$ cat src/rtl/vga_pkg.sv
// ---------------------------------------------------------------------------
// vga_pkg
// Shared definitions for the VGA frame-buffer read engine:
//   - default 640x480@60 timing constants and the derived line/frame totals
//   - frame-buffer depth and address width
//   - 12-bit pixel packing {R[11:8], G[7:4], B[3:0]}
//   - pipeline flag bundle carried alongside each pixel
//   - colour-bar palette used by the optional test pattern
//     (VGA_TEST_PATTERN_EN)
// ---------------------------------------------------------------------------
package vga_pkg;

    localparam int   DEF_H_ACTIVE = 640;
    localparam int   DEF_H_FP     = 16;
    localparam int   DEF_H_SYNC   = 96;
    localparam int   DEF_H_BP     = 48;
    localparam int   DEF_V_ACTIVE = 480;
    localparam int   DEF_V_FP     = 10;
    localparam int   DEF_V_SYNC   = 2;
    localparam int   DEF_V_BP     = 33;
    localparam int   DEF_H_TOTAL  = DEF_H_ACTIVE + DEF_H_FP + DEF_H_SYNC + DEF_H_BP;
    localparam int   DEF_V_TOTAL  = DEF_V_ACTIVE + DEF_V_FP + DEF_V_SYNC + DEF_V_BP;
    localparam logic DEF_SYNC_POL = 1'b0;

    localparam int   FB_DEPTH     = DEF_H_ACTIVE * DEF_V_ACTIVE;
    localparam int   DEF_ADDR_W   = 19;

    localparam int   BAR_WIDTH    = 80;

    typedef struct packed {
        logic [3:0] r;
        logic [3:0] g;
        logic [3:0] b;
    } pixel_t;

    // Flags are booleans (1 = inside the window); sync polarity is applied
    // only at the output pins.
    typedef struct packed {
        logic active;
        logic hsync;
        logic vsync;
        logic frame_start;
    } vga_flags_t;

    // Eight vertical bars, left to right.
    function automatic pixel_t bar_color(input logic [2:0] idx);
        pixel_t c;
        case (idx)
            3'd0:    c = pixel_t'(12'hFFF);  // white
            3'd1:    c = pixel_t'(12'hFF0);  // yellow
            3'd2:    c = pixel_t'(12'h0FF);  // cyan
            3'd3:    c = pixel_t'(12'h0F0);  // green
            3'd4:    c = pixel_t'(12'hF0F);  // magenta
            3'd5:    c = pixel_t'(12'hF00);  // red
            3'd6:    c = pixel_t'(12'h00F);  // blue
            default: c = pixel_t'(12'h000);  // black
        endcase
        return c;
    endfunction

endpackage

$ cat src/rtl/vga_timing.sv
// ---------------------------------------------------------------------------
// vga_timing
// Horizontal/vertical raster counters and the raw (stage 0) timing flags.
// h_cnt runs 0..H_TOTAL-1; v_cnt steps on every h_cnt wrap and runs
// 0..V_TOTAL-1.
// Ports:
//   clk          in   pixel clock
//   reset        in   synchronous, active-high
//   o_h_cnt      out  current h_cnt (only with VGA_TEST_PATTERN_EN)
//   o_flags      out  active / hsync / vsync / frame_start for this count
//   o_frame_end  out  counters sit on the last position of the frame
// ---------------------------------------------------------------------------
module vga_timing
    import vga_pkg::*;
#(
    parameter int H_ACTIVE = DEF_H_ACTIVE,
    parameter int H_FP     = DEF_H_FP,
    parameter int H_SYNC   = DEF_H_SYNC,
    parameter int H_BP     = DEF_H_BP,
    parameter int V_ACTIVE = DEF_V_ACTIVE,
    parameter int V_FP     = DEF_V_FP,
    parameter int V_SYNC   = DEF_V_SYNC,
    parameter int V_BP     = DEF_V_BP
) (
    input  logic       clk,
    input  logic       reset,
`ifdef VGA_TEST_PATTERN_EN
    output logic [9:0] o_h_cnt,
`endif
    output vga_flags_t o_flags,
    output logic       o_frame_end
);

    localparam logic [9:0] H_ACT    = 10'(H_ACTIVE);
    localparam logic [9:0] V_ACT    = 10'(V_ACTIVE);
    localparam logic [9:0] H_LAST   = 10'(H_ACTIVE + H_FP + H_SYNC + H_BP - 1);
    localparam logic [9:0] V_LAST   = 10'(V_ACTIVE + V_FP + V_SYNC + V_BP - 1);
    localparam logic [9:0] HS_FIRST = 10'(H_ACTIVE + H_FP);
    localparam logic [9:0] HS_LAST  = 10'(H_ACTIVE + H_FP + H_SYNC - 1);
    localparam logic [9:0] VS_FIRST = 10'(V_ACTIVE + V_FP);
    localparam logic [9:0] VS_LAST  = 10'(V_ACTIVE + V_FP + V_SYNC - 1);

    logic [9:0] r_h_cnt;
    logic [9:0] r_v_cnt;

    // NOTE: state registers use non-blocking (<=) so every flop samples the
    // pre-edge values of the others, independent of statement order.
    always_ff @(posedge clk) begin
        if (reset) begin
            r_h_cnt <= '0;
            r_v_cnt <= '0;
        end else if (r_h_cnt == H_LAST) begin
            r_h_cnt <= '0;
            r_v_cnt <= (r_v_cnt == V_LAST) ? '0 : r_v_cnt + 1'b1;
        end else begin
            r_h_cnt <= r_h_cnt + 1'b1;
        end
    end

`ifdef VGA_TEST_PATTERN_EN
    assign o_h_cnt = r_h_cnt;
`endif

    assign o_flags.active      = (r_h_cnt < H_ACT) && (r_v_cnt < V_ACT);
    assign o_flags.hsync       = (r_h_cnt >= HS_FIRST) && (r_h_cnt <= HS_LAST);
    assign o_flags.vsync       = (r_v_cnt >= VS_FIRST) && (r_v_cnt <= VS_LAST);
    assign o_flags.frame_start = (r_h_cnt == '0) && (r_v_cnt == '0);
    assign o_frame_end         = (r_h_cnt == H_LAST) && (r_v_cnt == V_LAST);

endmodule

$ cat src/rtl/vga_frame_reader.sv
// ---------------------------------------------------------------------------
// vga_frame_reader
// Read-side engine for the 640x480x12 frame buffer. Generates VGA timing,
// issues one buffer read per active pixel and drives the RGB/sync pins
// through a 3-stage pipeline (counters -> read request -> buffer data ->
// pins), so RGB, syncs and frame_start all trail the counters by 3 cycles.
// Optional feature: VGA_TEST_PATTERN_EN adds test_sel, which replaces the
// buffer data with 8 colour bars and suppresses buffer reads.
// Ports:
//   clk          in   25 MHz pixel clock (shared with the buffer read port)
//   reset        in   synchronous, active-high
//   test_sel     in   colour-bar select (only with VGA_TEST_PATTERN_EN)
//   rd_en        out  buffer read enable
//   rd_addr      out  buffer read address, holds while rd_en = 0
//   rd_data      in   {R,G,B} pixel, valid one cycle after rd_en
//   vga_r/g/b    out  4-bit colour, 0 during blanking
//   vga_hsync    out  horizontal sync, asserted level SYNC_POL
//   vga_vsync    out  vertical sync, asserted level SYNC_POL
//   frame_start  out  one-cycle pulse with pixel (0,0) on the pins
// ---------------------------------------------------------------------------
module vga_frame_reader
    import vga_pkg::*;
#(
    parameter int   H_ACTIVE = DEF_H_ACTIVE,
    parameter int   H_FP     = DEF_H_FP,
    parameter int   H_SYNC   = DEF_H_SYNC,
    parameter int   H_BP     = DEF_H_BP,
    parameter int   V_ACTIVE = DEF_V_ACTIVE,
    parameter int   V_FP     = DEF_V_FP,
    parameter int   V_SYNC   = DEF_V_SYNC,
    parameter int   V_BP     = DEF_V_BP,
    parameter int   ADDR_W   = DEF_ADDR_W,
    parameter logic SYNC_POL = DEF_SYNC_POL
) (
    input  logic              clk,
    input  logic              reset,
`ifdef VGA_TEST_PATTERN_EN
    input  logic              test_sel,
`endif
    output logic              rd_en,
    output logic [ADDR_W-1:0] rd_addr,
    input  logic [11:0]       rd_data,
    output logic [3:0]        vga_r,
    output logic [3:0]        vga_g,
    output logic [3:0]        vga_b,
    output logic              vga_hsync,
    output logic              vga_vsync,
    output logic              frame_start
);

    vga_flags_t        w_flags;
    logic              w_frame_end;
    logic              w_rd_req;
    pixel_t            w_pixel;
    logic [ADDR_W-1:0] r_pix_cnt;
    vga_flags_t        r_s1_flags;
    vga_flags_t        r_s2_flags;

`ifdef VGA_TEST_PATTERN_EN
    logic [9:0]        w_h_cnt;
    logic [9:0]        r_s1_h_cnt;
    logic [9:0]        r_s2_h_cnt;
`endif

    vga_timing #(
        .H_ACTIVE (H_ACTIVE),
        .H_FP     (H_FP),
        .H_SYNC   (H_SYNC),
        .H_BP     (H_BP),
        .V_ACTIVE (V_ACTIVE),
        .V_FP     (V_FP),
        .V_SYNC   (V_SYNC),
        .V_BP     (V_BP)
    ) u_timing (
        .clk         (clk),
        .reset       (reset),
`ifdef VGA_TEST_PATTERN_EN
        .o_h_cnt     (w_h_cnt),
`endif
        .o_flags     (w_flags),
        .o_frame_end (w_frame_end)
    );

`ifdef VGA_TEST_PATTERN_EN
    assign w_rd_req = w_flags.active & ~test_sel;
`else
    assign w_rd_req = w_flags.active;
`endif

    // Pixel counter holds the address of the pixel the counters point at.
    // It parks at FB_DEPTH through vertical blanking and is cleared on the
    // last raster position, so it never relies on overflow.
    always_ff @(posedge clk) begin
        if (reset) begin
            r_pix_cnt <= '0;
        end else if (w_frame_end) begin
            r_pix_cnt <= '0;
        end else if (w_flags.active) begin
            r_pix_cnt <= r_pix_cnt + 1'b1;
        end
    end

    // S1 issues the read; S2 is the cycle the buffer answers in.
    always_ff @(posedge clk) begin
        if (reset) begin
            rd_en      <= 1'b0;
            rd_addr    <= '0;
            r_s1_flags <= '0;
            r_s2_flags <= '0;
        end else begin
            rd_en      <= w_rd_req;
            if (w_rd_req) begin
                rd_addr <= r_pix_cnt;
            end
            r_s1_flags <= w_flags;
            r_s2_flags <= r_s1_flags;
        end
    end

`ifdef VGA_TEST_PATTERN_EN
    always_ff @(posedge clk) begin
        if (reset) begin
            r_s1_h_cnt <= '0;
            r_s2_h_cnt <= '0;
        end else begin
            r_s1_h_cnt <= w_h_cnt;
            r_s2_h_cnt <= r_s1_h_cnt;
        end
    end
`endif

    // NOTE: w_pixel receives its default before any conditional override,
    // so this block can never infer a latch.
    always_comb begin
        w_pixel = pixel_t'(rd_data);
`ifdef VGA_TEST_PATTERN_EN
        if (test_sel) begin
            w_pixel = bar_color(3'(r_s2_h_cnt / 10'(BAR_WIDTH)));
        end
`endif
    end

    // S3: pins. Blanking forces black regardless of what the buffer returns.
    always_ff @(posedge clk) begin
        if (reset) begin
            vga_r       <= '0;
            vga_g       <= '0;
            vga_b       <= '0;
            vga_hsync   <= ~SYNC_POL;
            vga_vsync   <= ~SYNC_POL;
            frame_start <= 1'b0;
        end else begin
            vga_r       <= r_s2_flags.active ? w_pixel.r : 4'h0;
            vga_g       <= r_s2_flags.active ? w_pixel.g : 4'h0;
            vga_b       <= r_s2_flags.active ? w_pixel.b : 4'h0;
            vga_hsync   <= r_s2_flags.hsync ? SYNC_POL : ~SYNC_POL;
            vga_vsync   <= r_s2_flags.vsync ? SYNC_POL : ~SYNC_POL;
            frame_start <= r_s2_flags.frame_start;
        end
    end

endmodule

$ cat config.mk
export PLATFORM = ihp-sg13g2
export DESIGN_NAME = vga_frame_reader
export DESIGN_NICKNAME = d
export VERILOG_FILES = /design/src/rtl/vga_pkg.sv /design/src/rtl/vga_timing.sv /design/src/rtl/vga_frame_reader.sv
export SDC_FILE = /design/constraint.sdc
export NUM_CORES = 1
export LEC_CHECK = 0
export ABC_AREA = 1
export BUFFER_PORTS_ARGS = -buffer_cell sg13g2_buf_2
export CORE_ASPECT_RATIO = 1.5
export CORE_MARGIN = 25
export CORE_UTILIZATION = 45
export CTS_CLUSTER_SIZE = 8
export DETAILED_ROUTE_END_ITERATION = 16
export GPL_TIMING_DRIVEN = 1
export PLACE_DENSITY_LB_ADDON = 0.1
export SYNTH_ARGS = -nofsm -noshare
export SYNTH_HDL_FRONTEND = slang
export SYNTH_SLANG_ARGS = --single-unit
$ cat constraint.sdc
create_clock -name clk -period 1.25 [get_ports clk]
set_input_delay 0.0625 -clock clk [delete_from_list [all_inputs] [get_ports clk]]
set_output_delay 0.0625 -clock clk [all_outputs]
set_load 0.005 [all_outputs]
Word-level counts from Yosys, hierarchy flattened --
Index checks and enable logic that the tools add are counted.
Storage, ports and cells: output and inout port bits 35, word-level logic and storage cells 43, bits in registers 81, input bits 14
Operators by class: add/sub/neg operators 3, equality and inequality tests 2, bitwise gates (word level) 1, reductions and logical operators 10, order comparisons 6, mux-type cells 3
Operators with widths (count):
- 10-bit by 1-bit adder with 10-bit output (second input constant) | 2
- 10-bit == test (second input constant) | 2
- 10-bit logical NOT | 2
- 19-bit by 1-bit adder with 19-bit output (second input constant) | 1
- 10-bit >= comparator (second input constant) | 1
- 10-bit by 9-bit >= comparator with 1-bit output (second input constant) | 1
- 10-bit less-or-equal comparator (second input constant) | 1
- 10-bit by 9-bit less-or-equal comparator with 1-bit output (second input constant) | 1
- 10-bit less-than comparator (second input constant) | 1
- 10-bit by 9-bit less-than comparator with 1-bit output (second input constant) | 1
- 10-bit 2-to-1 mux | 1
- 2-bit OR reduction | 3
- 1-bit logical AND | 5
- 1-bit 2-to-1 mux | 2
- 1-bit inverter | 1

Longest topological paths before layout --
Gate-level depths: netlist of the first run.
depth in word-level cells 3, depth in mapped cells 10, gate-level depth less buffers 10

Cells and area by module --
A second synthesis of the first run with hierarchy kept.
Second synthesis, totals: cells, all modules 392, area total of the unflattened synthesis 6522.8 sq um
By module, submodules not included:
- vga_frame_reader | cells an instance 230, instances 1, area an instance 4380.0 sq um
- vga_timing | cells an instance 162, instances 1, area an instance 2142.8 sq um

Worst setup path after synthesis of the first run --
OpenSTA, ideal clock, no wires.
kind register to register, from reg r_pix_cnt[1], to reg r_pix_cnt[18], clock period less this slack 1.226 ns, path slack 0.024 ns, arrival 1.107 ns, library setup time 0.119 ns, cell stages (with the launch flop) 10, path through dfrbpq_1 -> nand2_2 -> nor2_2 -> nand2_2 -> nor3_2 -> nand4_1 -> nor3_2 -> nand3_1 -> nand2b_2 -> nor2b_2
On the way: word-level cells in the longest chain between the ends 1
RTL lines:
- start, declared | line vga_frame_reader.sv:55 | logic [ADDR_W-1:0] r_pix_cnt;
- start signal, assigned | line vga_frame_reader.sv:99 | r_pix_cnt <= r_pix_cnt + 1'b1;
- 19-bit by 1-bit adder with 19-bit output | line vga_frame_reader.sv:99
Every way passes these cells. A chain may end at the register's enable or synchronous reset.

Worst setup path after layout of the first run --
from reg u_timing.r_h_cnt[0], to reg u_timing.r_v_cnt[7]
On the way: word-level cells in the longest chain between the ends 1
RTL lines:
- start, declared | line vga_timing.sv:43 | logic [9:0] r_h_cnt;
- start signal, assigned | line vga_timing.sv:56 | r_h_cnt <= r_h_cnt + 1'b1;
- 10-bit == test | line vga_timing.sv:52 | end else if (r_h_cnt == H_LAST) begin
- end signal, assigned | line vga_timing.sv:54 | r_v_cnt <= (r_v_cnt == V_LAST) ? '0 : r_v_cnt + 1'b1;
- end, declared | line vga_timing.sv:44 | logic [9:0] r_v_cnt;
Every way passes these cells.

==> results of run 1 <==
==> per-layer routing <==
layer | vias up | track usage
Metal5 | - | 0
Metal4 | 0 | 0.000790
Metal3 | 29 | 0.0757
Metal2 | 1237 | 0.154
Metal1 | 1611 | -
==> sequential cells by signal, indices dropped and copies added (netlist names) <==
register and count:
u_timing.r_h_cnt 10, r_s1_flags 4, rd_addr 19, vga_vsync 1, vga_g 4, vga_r 4, frame_start 1, vga_b 4
r_s2_flags 4, r_pix_cnt 19, vga_hsync 1, u_timing.r_v_cnt 10
==> worst register-to-register path, delay by kind of cell, from the launching register on <==
kind                   cells  stage delay, ns
buffers and inverters      1            0.12
DFF                        1            0.20
and+or+nand+nor            8            0.83
==> final timing paths <==
check                                      to  slack (ns)  cells past startpoint
max          u_timing.r_v_cnt[7]$_SDFFE_PP0P_      -0.003                      9
min                      vga_vsync$_SDFF_PP1_        0.25                      1
max reg2reg  u_timing.r_v_cnt[7]$_SDFFE_PP0P_      -0.003                      9
min reg2reg              vga_vsync$_SDFF_PP1_        0.25                      1
==> cells by family (layout without fill, tap and decap cells) <==
| group | Yosys count | count (layout) | share of synthesized area |
|---|---|---|---|
| AO/OA/AOI/OAI | 49 | 49 | 0.0728 |
| XOR/XNOR | 3 | 3 | 0.00688 |
| buffers and inverters | 62 | 213 | 0.0616 |
| flip-flops | 81 | 81 | 0.627 |
| other | 1 | 81 | 0.00115 |
| AND/OR/NAND/NOR | 162 | 162 | 0.231 |
==> through the flow <==
step	power, mW	utilization	cell area, µm²
after floorplan	3.79	-	6910
after global placement	3.87	0.552	7610
after detailed placement	3.87	0.552	7610
after CTS	6.72	0.636	8770
after global routing	6.91	0.657	9060
final	6.69	0.657	9060
==> synth_stat cells, types with 4 or more instances <==
cell type   n  area share
and3_1      4      0.0080
nor3_1     30       0.043
inv_2       4      0.0046
nand2_2     9       0.015
nor2b_1    18       0.026
nand2_1    28       0.032
nor4_1      6       0.010
a21oi_1    26       0.037
dfrbpq_1   81        0.63
buf_1       8      0.0092
nor2_1     43       0.049
o21ai_1    20       0.029
inv_1      46       0.040
nand3_1     7       0.010
nor3_2      5       0.013
==> cell type report <==
class | instances | share of cell area
tie cells | 81 | 0.0649
flip-flops and latches | 81 | 0.441
inverters | 51 | 0.0335
clock inverters | 15 | 0.00902
repair buffers | 130 | 0.142
clock buffers | 17 | 0.0827
multi-input cells | 214 | 0.227
==> power by group through the flow <==
stage,Combinational [mW],Clock (mW),Sequential [mW]
after CTS,0.233,2.85,3.64
after detailed placement,0.206,0,3.67
final,0.252,2.79,3.64
after floorplan,0.121,0,3.67
after global placement,0.203,0,3.67
after global routing,0.286,2.97,3.65
==> what timing repair did <==
action                                 CTS  global route
hold buffers                            13             0
pin swaps                               10            17
endpoints found under the hold margin   16             0
gates cloned                             0             0
setup endpoints to repair                4            38
gates resized for setup                 13            38
setup buffers                           12            18
==> metrics.md, run 1 <==
| Metric | Value |
|---|---|
| Status | finished with violations |
| Failing checks | max-fanout violations, negative setup slack |
| Crit-path slowest cell | dfrbpq_2 |
| Layout Nets | 590 |
| Sw frac | 0.150 |
| Dpl ws | -0.0377 ns |
| Hold Path Class | flop to flop |
| Max Transition Viols Final | 0 |
| Worst min-delay path startpoint | r_s2_flags[1]$_SDFF_PP0_ |
| Tmin final | 1.25 ns |
| Row count | 38 |
| Final WL | 11,200 µm |
| Hold slack final | 0.247 ns |
| Area of the multi-input gates | 2050 µm² |
| IO Port Bufs | 48 |
| Remaining DRCs | 0 |
| Die area | 28,700 µm² |
| Leading cell type in the layout, fill and taps excluded | tiehi |
| Initial core utilization | 0.459 |
| Routability Congestion | 0.521 |
| Top FF cell, synth | dfrbpq_1 |
| I/O pins | 49 |
| Tap cells | 0 |
| TritonCTS Sinks | 81 |
| Total leakage power | 358 nW |
| Wire per inst | 19.1 µm |
| Root buf cell | buf_8 |
| Layout Cells excl Fill | 589 |
| Vias in the first global route | 2,858 |
| NetSw | 1.00 mW |
| CP endpoint kind | flop |
| Worst path required time | 1.43 ns |
| Initial drt markers | 136 |
| Drt via density | 4.88 |
| Synth cell types | 28 |
| WL Metal3 | 4210 µm |
| Reg-to-reg startpoint | u_timing.r_h_cnt[0]$_SDFF_PP0_ |
| CP peak stage delay | 0.20 ns |
| Share of total power in the clock network | 0.418 |
| Final hold vios | 0 |
| Seq. cell area | 4000 µm² |
| Final setup viols | 1 |
| Routed via count | 2,877 |
| Most frequent cells in the layout | tiehi (81), dfrbpq_1 (66), buf_2 (57) |
| Remaining global-route overflow | 0 |
| PD cells | 739 nW/µm² |
| Top routing layer in use | Metal4 |
| Comb pwr share | 0.038 |
| P_int | 5.69 mW |
| Initial antenna violation count | 0 |
| DRT Metal2 WL | 6870 µm |
| Buffer and inverter count on the worst path | 1 |
| Register area share after synthesis | 0.627 |
| Share of cells above drive strength 1 | 0.248 |
| Metal4 routed WL | 172 µm |
| DP HPWL | 8260 µm |
| Pins over their fanout limit | 1 |
| Final worst slack | -0.00284 ns |
| Router iterations before antenna repair | 4 |
| Max Cap Viol | 0 |
| Clock-pin slew on the worst setup and hold paths | 0.03 ns |
| Synth Cell Area | 6330 µm² |
| Relative max-transition margin | 0.908 |
| Crit path max fanout | 3 |
| Top Family by Delay on Critical Path | simple AND/OR/NAND/NOR gates |
| CTS tree | built |
| Global-route wire length before repair | 17,700 µm |
| Tot GR Track Use | 0.0553 |
| P&R area growth vs syn | 43.0% |
| Dpl cells | 516 |
| Largest net degree at the start of global routing | 17 |
| Critical path launch point type | flop |
| Crit. Startpoint | u_timing.r_h_cnt[0]$_SDFF_PP0_ |
| Avg Inst Size Synth | 17.7 µm² |
| Peak supply drop | 9.88 mV |
| #FFs+latches synth | 81 |
| Clk buf depth | 2 |
| Ant diodes | 0 |
| Setup TNS | -0.00284 ns |
| Crit Path Category | flop to flop |
| Core ar. | 13,800 µm² |
| Clock skew | 0.00596 ns |
| Clock Latency Late Sink | 0.29 ns |
| Post-route ant nets | 0 |
| H-tree Lvls | 4 |
| RSZ-0062 raised after global routing | true |
| Filler Cells Inserted | 672 |
| Inserted Clock Buffers | 17 |
| Fmax | 798 MHz |
| Chip Height | 195 µm |
| Die width | 147 µm |
| Yosys warns | 1 |
| Cell breakdown of the critical path | nand2_2 > nor4_2 > nand2_2 > nor2_2 > nand3_1 > nor4_2 > buf_1 > nand2b_1 > and3_1 |
| Worst slew pin tran | 0.231 ns |
| CP arrival | 1.43 ns |
| Post-Syn Instances | 358 |
| Seq pwr share | 0.545 |
| Period utilization | 1.00 |
Power figures use the tool's default switching activity.
==> run 2: changes to the inputs <==
--- a/config.mk
+++ b/config.mk
@@ -16,4 +16,5 @@
 export PLACE_DENSITY_LB_ADDON = 0.1
 export SYNTH_ARGS = -nofsm -noshare
 export SYNTH_HDL_FRONTEND = slang
+export SYNTH_HIERARCHICAL = 1
 export SYNTH_SLANG_ARGS = --single-unit
==> metrics.md, run 2 <==
| Metric | Value |
|---|---|
| Status | finished with violations |
| Failing checks | max-fanout violations, negative setup slack |
| Area of the multi-input gates | 2290 µm² |
| Fmax | 779 MHz |
| Synth cell types | 25 |
| Setup TNS | -0.0339 ns |
| DRT Metal2 WL | 7600 µm |
| RSZ-0062 raised after global routing | true |
| Remaining DRCs | 0 |
| WL Metal3 | 4220 µm |
| P_int | 5.57 mW |
| H-tree Lvls | 4 |
| Register area share after synthesis | 0.608 |
| Router iterations before antenna repair | 4 |
| Leading cell type in the layout, fill and taps excluded | tiehi |
| Relative max-transition margin | 0.882 |
| Critical path launch point type | flop |
| Synth Cell Area | 6520 µm² |
| Largest regs | r_pix_cnt (19), rd_addr (19) |
| Hold slack final | 0.00796 ns |
| Total power | 6.53 mW |
| Root buf cell | buf_8 |
| Routability Congestion | 0.540 |
| Filler Cells Inserted | 715 |
| Crit-path slowest cell | and4_2 |
| Biggest area consumer among synthesized cells | dfrbpq_1 |
| Most frequent cells in the layout | tiehi (81), dfrbpq_1 (78), inv_1 (58) |
| Crit path max fanout | 5 |
| Dpl cells | 549 |
| Inserted Clock Buffers | 17 |
| Post-route ant nets | 0 |
| Comb pwr share | 0.026 |
| Crit Path Category | flop to flop |
| Ant diodes | 0 |
| Peak supply drop | 6.22 mV |
| Share of total power in the clock network | 0.430 |
| Max Cap Viol | 0 |
| Clock-pin slew on the worst setup and hold paths | 0.03 ns |
| Clock Latency Late Sink | 0.30 ns |
| Wire per inst | 19.9 µm |
| Hold Path Class | input pin to flop |
| Tot GR Track Use | 0.0588 |
| Tmin final | 1.28 ns |
| Chip Height | 197 µm |
| Initial antenna violation count | 0 |
| P&R area growth vs syn | 38.6% |
| Die width | 148 µm |
| Clock skew | 0.00655 ns |
| Sw frac | 0.147 |
| Metal4 routed WL | 242 µm |
| Period utilization | 1.03 |
| Routed via count | 2,950 |
| Seq pwr share | 0.544 |
| Layout Nets | 607 |
| Die area | 29,300 µm² |
| Cell breakdown of the critical path | nand2_2 > nand3b_1 > and4_2 > nand4_1 > buf_1 > nor3_2 > nand3_1 > nand2_1 > nor2b_2 |
| CP peak stage delay | 0.19 ns |
| CP arrival | 1.46 ns |
| Top-area cell type share of the netlist area | 0.608 |
| Ranking of synthesized cells by area | dfrbpq_1 (61%), nand2_1 (6.5%), a21oi_1 (4.9%) |
| Tap cells | 0 |
| Layout Cells excl Fill | 606 |
| Remaining global-route overflow | 0 |
| Worst slew pin tran | 0.295 ns |
| Avg Inst Size Synth | 16.6 µm² |
| TritonCTS Sinks | 81 |
| Clk buf depth | 2 |
| Total leakage power | 363 nW |
| Final hold vios | 0 |
| Drt via density | 4.87 |
| Core ar. | 14,000 µm² |
| Post-Syn Instances | 392 |
| Global-route wire length before repair | 19,000 µm |
| #FFs+latches synth | 81 |
| Top FF cell, synth | dfrbpq_1 |
| Final setup viols | 1 |
| Initial core utilization | 0.466 |
| Worst path required time | 1.43 ns |
| Cell with the most instances after synthesis | dfrbpq_1 |
| Initial drt markers | 109 |
| Largest net degree at the start of global routing | 17 |
| Max Transition Viols Final | 0 |
| Pins over their fanout limit | 1 |
| Seq. cell area | 3970 µm² |
| Share of cells above drive strength 1 | 0.196 |
| CTS tree | built |
| Vias in the first global route | 3,036 |
| Final worst slack | -0.0339 ns |
| Commonest cells post-synth | dfrbpq_1 (81), nand2_1 (58), inv_1 (45) |
| DP HPWL | 9110 µm |
| I/O pins | 49 |
| Yosys warns | 4 |
| NetSw | 0.961 mW |
| PD cells | 723 nW/µm² |
| IO Port Bufs | 48 |
| Final WL | 12,100 µm |
| Row count | 38 |
| CP endpoint kind | flop |
-- run 2: repair_timing --
item,CTS,global route
endpoints found under the hold margin,12,0
pin swaps,3,11
setup buffers,1,12
hold buffers,12,0
setup endpoints to repair,14,24
resized for setup,6,29
-- run 2: layout make-up --
cell class,count,area share
Inverter,48,0.0303
Clock buffer,17,0.0829
Timing Repair Buffer,112,0.120
Tie cell,81,0.0650
Multi-Input combinational cell,252,0.253
Clock inverter,15,0.00903
Sequential cell,81,0.440
-- run 2: critical path: cells and delay by family, from the launching register on --
family                 cells  cell delay [ns]
and+or+nand+nor            8             0.87
DFF                        1             0.18
buffers and inverters      1             0.11
-- run 2: cell families (layout without fill, tap and decap cells) --
kind of cell / after synthesis / in the layout / share of synthesized area
AO/OA/AOI/OAI: 55 / 55 / 0.0765
XOR/XNOR: 3 / 3 / 0.00668
buffers and inverters: 57 / 192 / 0.0512
flip-flops: 81 / 81 / 0.608
other: 2 / 81 / 0.00223
AND/OR/NAND/NOR: 194 / 194 / 0.255
-- run 2: per-stage QoR --
step,util,setup WS [ns],cell area [µm²]
after floorplan,-,0.00897,7100
after global placement,0.555,0.00592,7770
after detailed placement,0.555,-0.0442,7770
after CTS,0.632,-0.00779,8840
after global routing,0.646,-0.0918,9040
final,0.646,-0.0339,9040
-- run 2: power groups by stage --
| stage | registers (mW) | logic (mW) | clock network [mW] |
|---|---|---|---|
| 5_1_grt | 3.56 | 0.190 | 2.97 |
| 2_1_floorplan | 3.58 | 0.0833 | 0 |
| 4_1_cts | 3.55 | 0.164 | 2.86 |
| 3_5_place_dp | 3.59 | 0.138 | 0 |
| 6_report | 3.56 | 0.170 | 2.80 |
| 3_3_place_gp | 3.58 | 0.137 | 0 |
-- run 2: final timing paths --
path	start	end	slack (ns)	cells past startpoint
hold reg to reg	r_s2_flags[1]$_SDFF_PP0_	vga_vsync$_SDFF_PP1_	0.25	1
hold / removal	reset	u_timing/r_v_cnt[0]$_SDFFE_PP0P_	0.008	3
setup / recovery	u_timing/r_v_cnt[7]$_SDFFE_PP0P_	r_pix_cnt[17]$_SDFFE_PP0P_	-0.03	9
setup reg to reg	u_timing/r_v_cnt[7]$_SDFFE_PP0P_	r_pix_cnt[17]$_SDFFE_PP0P_	-0.03	9
-- run 2: per-layer routing --
| layer | track usage | vias up | part of all wire |
|---|---|---|---|
| Metal5 | 0 | - | 0 |
| Metal3 | 0.0767 | 33 | 0.35 |
| Metal1 | - | 1663 | - |
| Metal4 | 0 | 0 | 0.020 |
| Metal2 | 0.169 | 1254 | 0.63 |
==> run 3: changes to the inputs <==
--- a/config.mk
+++ b/config.mk
@@ -13,6 +13,7 @@
 export CTS_CLUSTER_SIZE = 8
 export DETAILED_ROUTE_END_ITERATION = 16
 export GPL_TIMING_DRIVEN = 1
+export HOLD_SLACK_MARGIN = 0.02
 export PLACE_DENSITY_LB_ADDON = 0.1
 export SYNTH_ARGS = -nofsm -noshare
 export SYNTH_HDL_FRONTEND = slang
==> constraint.sdc (replaced) <==
create_clock -name clk -period 1.6 [get_ports clk]
set_input_delay 0.08 -clock clk [delete_from_list [all_inputs] [get_ports clk]]
set_output_delay 0.08 -clock clk [all_outputs]
set_load 0.005 [all_outputs]
==> metrics.md, run 3 (synthesized netlist as in run 2, its figures left out) <==
| Metric | Value |
|---|---|
| Status | finished with violations |
| Failing checks | max-fanout violations |
| Clk buf depth | 2 |
| Hold Path Class | flop to flop |
| IO Port Bufs | 48 |
| Worst min-delay path startpoint | r_s2_flags[2]$_SDFF_PP0_ |
| Core ar. | 14,000 µm² |
| Die area | 29,300 µm² |
| Final WL | 11,200 µm |
| Layout Nets | 570 |
| Seq. cell area | 3970 µm² |
| P&R area growth vs syn | 32.0% |
| Fmax | 680 MHz |
| Critical path launch point type | flop |
| PD cells | 590 nW/µm² |
| Routed via count | 2,842 |
| Buffer and inverter count on the worst path | 0 |
| Peak supply drop | 5.68 mV |
| Tap cells | 0 |
| DP HPWL | 8730 µm |
| Period utilization | 0.919 |
| Cell repeated most along the worst path | nand2_1 |
| Die width | 148 µm |
| Tmin final | 1.47 ns |
| Hold slack final | 0.246 ns |
| Root buf cell | buf_8 |
| Fin util | 0.615 |
| Tot GR Track Use | 0.0555 |
| Final hold vios | 0 |
| Reg2Reg Depth | 11 |
| Crit path max fanout | 7 |
| Initial antenna violation count | 0 |
| Setup TNS | 0 ns |
| Relative max-transition margin | 0.895 |
| Reg-to-reg startpoint | u_timing/r_v_cnt[6]$_SDFFE_PP0P_ |
| Chip Height | 197 µm |
| Worst path required time | 1.77 ns |
| I/O pins | 49 |
| Crit Path Category | flop to flop |
| Remaining DRCs | 0 |
| Inserted Clock Buffers | 17 |
| H-tree Lvls | 4 |
| Post-route ant nets | 0 |
| Clock-pin slew on the worst setup and hold paths | 0.03 ns |
| Global-route wire length before repair | 17,800 µm |
| Post-CTS Setup Bufs | 0 |
| Routability Congestion | 0.540 |
| Clock skew | 0.00417 ns |
| Max Transition Viols Final | 0 |
| Vias in the first global route | 2,826 |
| Worst Hold Path EP | vga_hsync$_SDFF_PP1_ |
| CP arrival | 1.64 ns |
| Largest regs | r_pix_cnt (19), rd_addr (19) |
| Pins over their fanout limit | 1 |
| Hold Path Cell Cnt | 1 |
| Ant diodes | 0 |
| Top Family by Delay on Critical Path | simple AND/OR/NAND/NOR gates |
| Crit-path slowest cell | and4_2 |
| Most frequent cells in the layout | dfrbpq_1 (81), tiehi (81), inv_1 (60) |
| Wire per inst | 19.7 µm |
| Clock Latency Late Sink | 0.29 ns |
| Share of cells above drive strength 1 | 0.149 |
| Total leakage power | 389 nW |
| CP endpoint kind | flop |
| Worst slew pin tran | 0.264 ns |
| Remaining global-route overflow | 0 |
| Row count | 38 |
| Area of the multi-input gates | 2210 µm² |
| Initial drt markers | 153 |
| CP peak stage delay | 0.24 ns |
| Drt via density | 4.99 |
| Max Cap Viol | 0 |
| Final setup viols | 0 |
| Filler Cells Inserted | 715 |
| R2R Setup Slk | 0.13 ns |
| TritonCTS Sinks | 81 |
| Initial core utilization | 0.466 |
| Final worst slack | 0.130 ns |
| CTS tree | built |
| Worst r2r dst | r_pix_cnt[6]$_SDFFE_PP0P_ |
| Largest net degree at the start of global routing | 17 |
| Router iterations before antenna repair | 4 |
| Dpl ws | 0.123 ns |
| RSZ-0062 raised after global routing | false |
| Cell breakdown of the critical path | nand2_1 > nand3b_1 > and4_2 > nand2_1 > nor2b_1 > and2_1 > nand2_1 > nor2_2 > nand2_1 > o21ai_1 > a21oi_1 |
==> run 3: worst register-to-register path, stage by stage, from the launching register on <==
cell	delay, ns
dfrbpq_1	0.20
nand2_1	0.07
nand3b_1	0.11
and4_2	0.24
nand2_1	0.08
nor2b_1	0.11
and2_1	0.14
nand2_1	0.09
nor2_2	0.08
nand2_1	0.09
o21ai_1	0.10
a21oi_1	0.04
==> run 3: per-stage QoR <==
step | cells | area (µm²) | power, mW
floorplan | 471 | 7100 | 2.86
global placement | 524 | 7570 | 2.90
detailed placement | 524 | 7570 | 2.90
CTS | 569 | 8610 | 5.13
global route | 569 | 8610 | 5.23
finish | 569 | 8610 | 5.08
==> run 3: layout make-up <==
type | instances | share of cell area
clock buffers | 17 | 0.0870
clock inverters | 15 | 0.00948
inverters | 48 | 0.0310
multi-input cells | 252 | 0.256
flip-flops and latches | 81 | 0.461
tie cells | 81 | 0.0683
repair buffers | 75 | 0.0870
==> run 3: routing by layer <==
metal | up-vias | GRT usage | wire length [µm]
Metal2 | 1217 | 0.161 | 6830
Metal3 | 41 | 0.0712 | 4070
Metal4 | 0 | 0 | 322
Metal5 | - | 0 | 0
Metal1 | 1584 | - | -
==> run 3: worst max path at each step <==
| stage | start | end | slack [ns] | depth (start not counted) |
|---|---|---|---|---|
| CTS | u_timing/r_v_cnt[6]$_SDFFE_PP0P_ | r_pix_cnt[6]$_SDFFE_PP0P_ | 0.11 | 11 |
| global placement | u_timing/r_v_cnt[6]$_SDFFE_PP0P_ | r_pix_cnt[6]$_SDFFE_PP0P_ | 0.18 | 11 |
| floorplan | u_timing/r_v_cnt[6]$_SDFFE_PP0P_ | r_pix_cnt[6]$_SDFFE_PP0P_ | 0.36 | 11 |
| finish | u_timing/r_v_cnt[6]$_SDFFE_PP0P_ | r_pix_cnt[6]$_SDFFE_PP0P_ | 0.13 | 11 |
| detailed placement | u_timing/r_v_cnt[6]$_SDFFE_PP0P_ | r_pix_cnt[6]$_SDFFE_PP0P_ | 0.12 | 11 |
| global route | u_timing/r_v_cnt[6]$_SDFFE_PP0P_ | r_pix_cnt[6]$_SDFFE_PP0P_ | 0.003 | 11 |
==> run 3: power by group <==
part	total (mW)	switching [mW]	internal, mW
Sequential	2.78	0.0103	2.77
Clock	2.18	0.657	1.52
Combinational	0.124	0.0672	0.0565
==> run 3: repair_timing <==
item,in CTS,in global routing
resized for setup,0,1
setup endpoints to repair,0,1
hold buffers,13,0
hold endpoints to repair,14,0
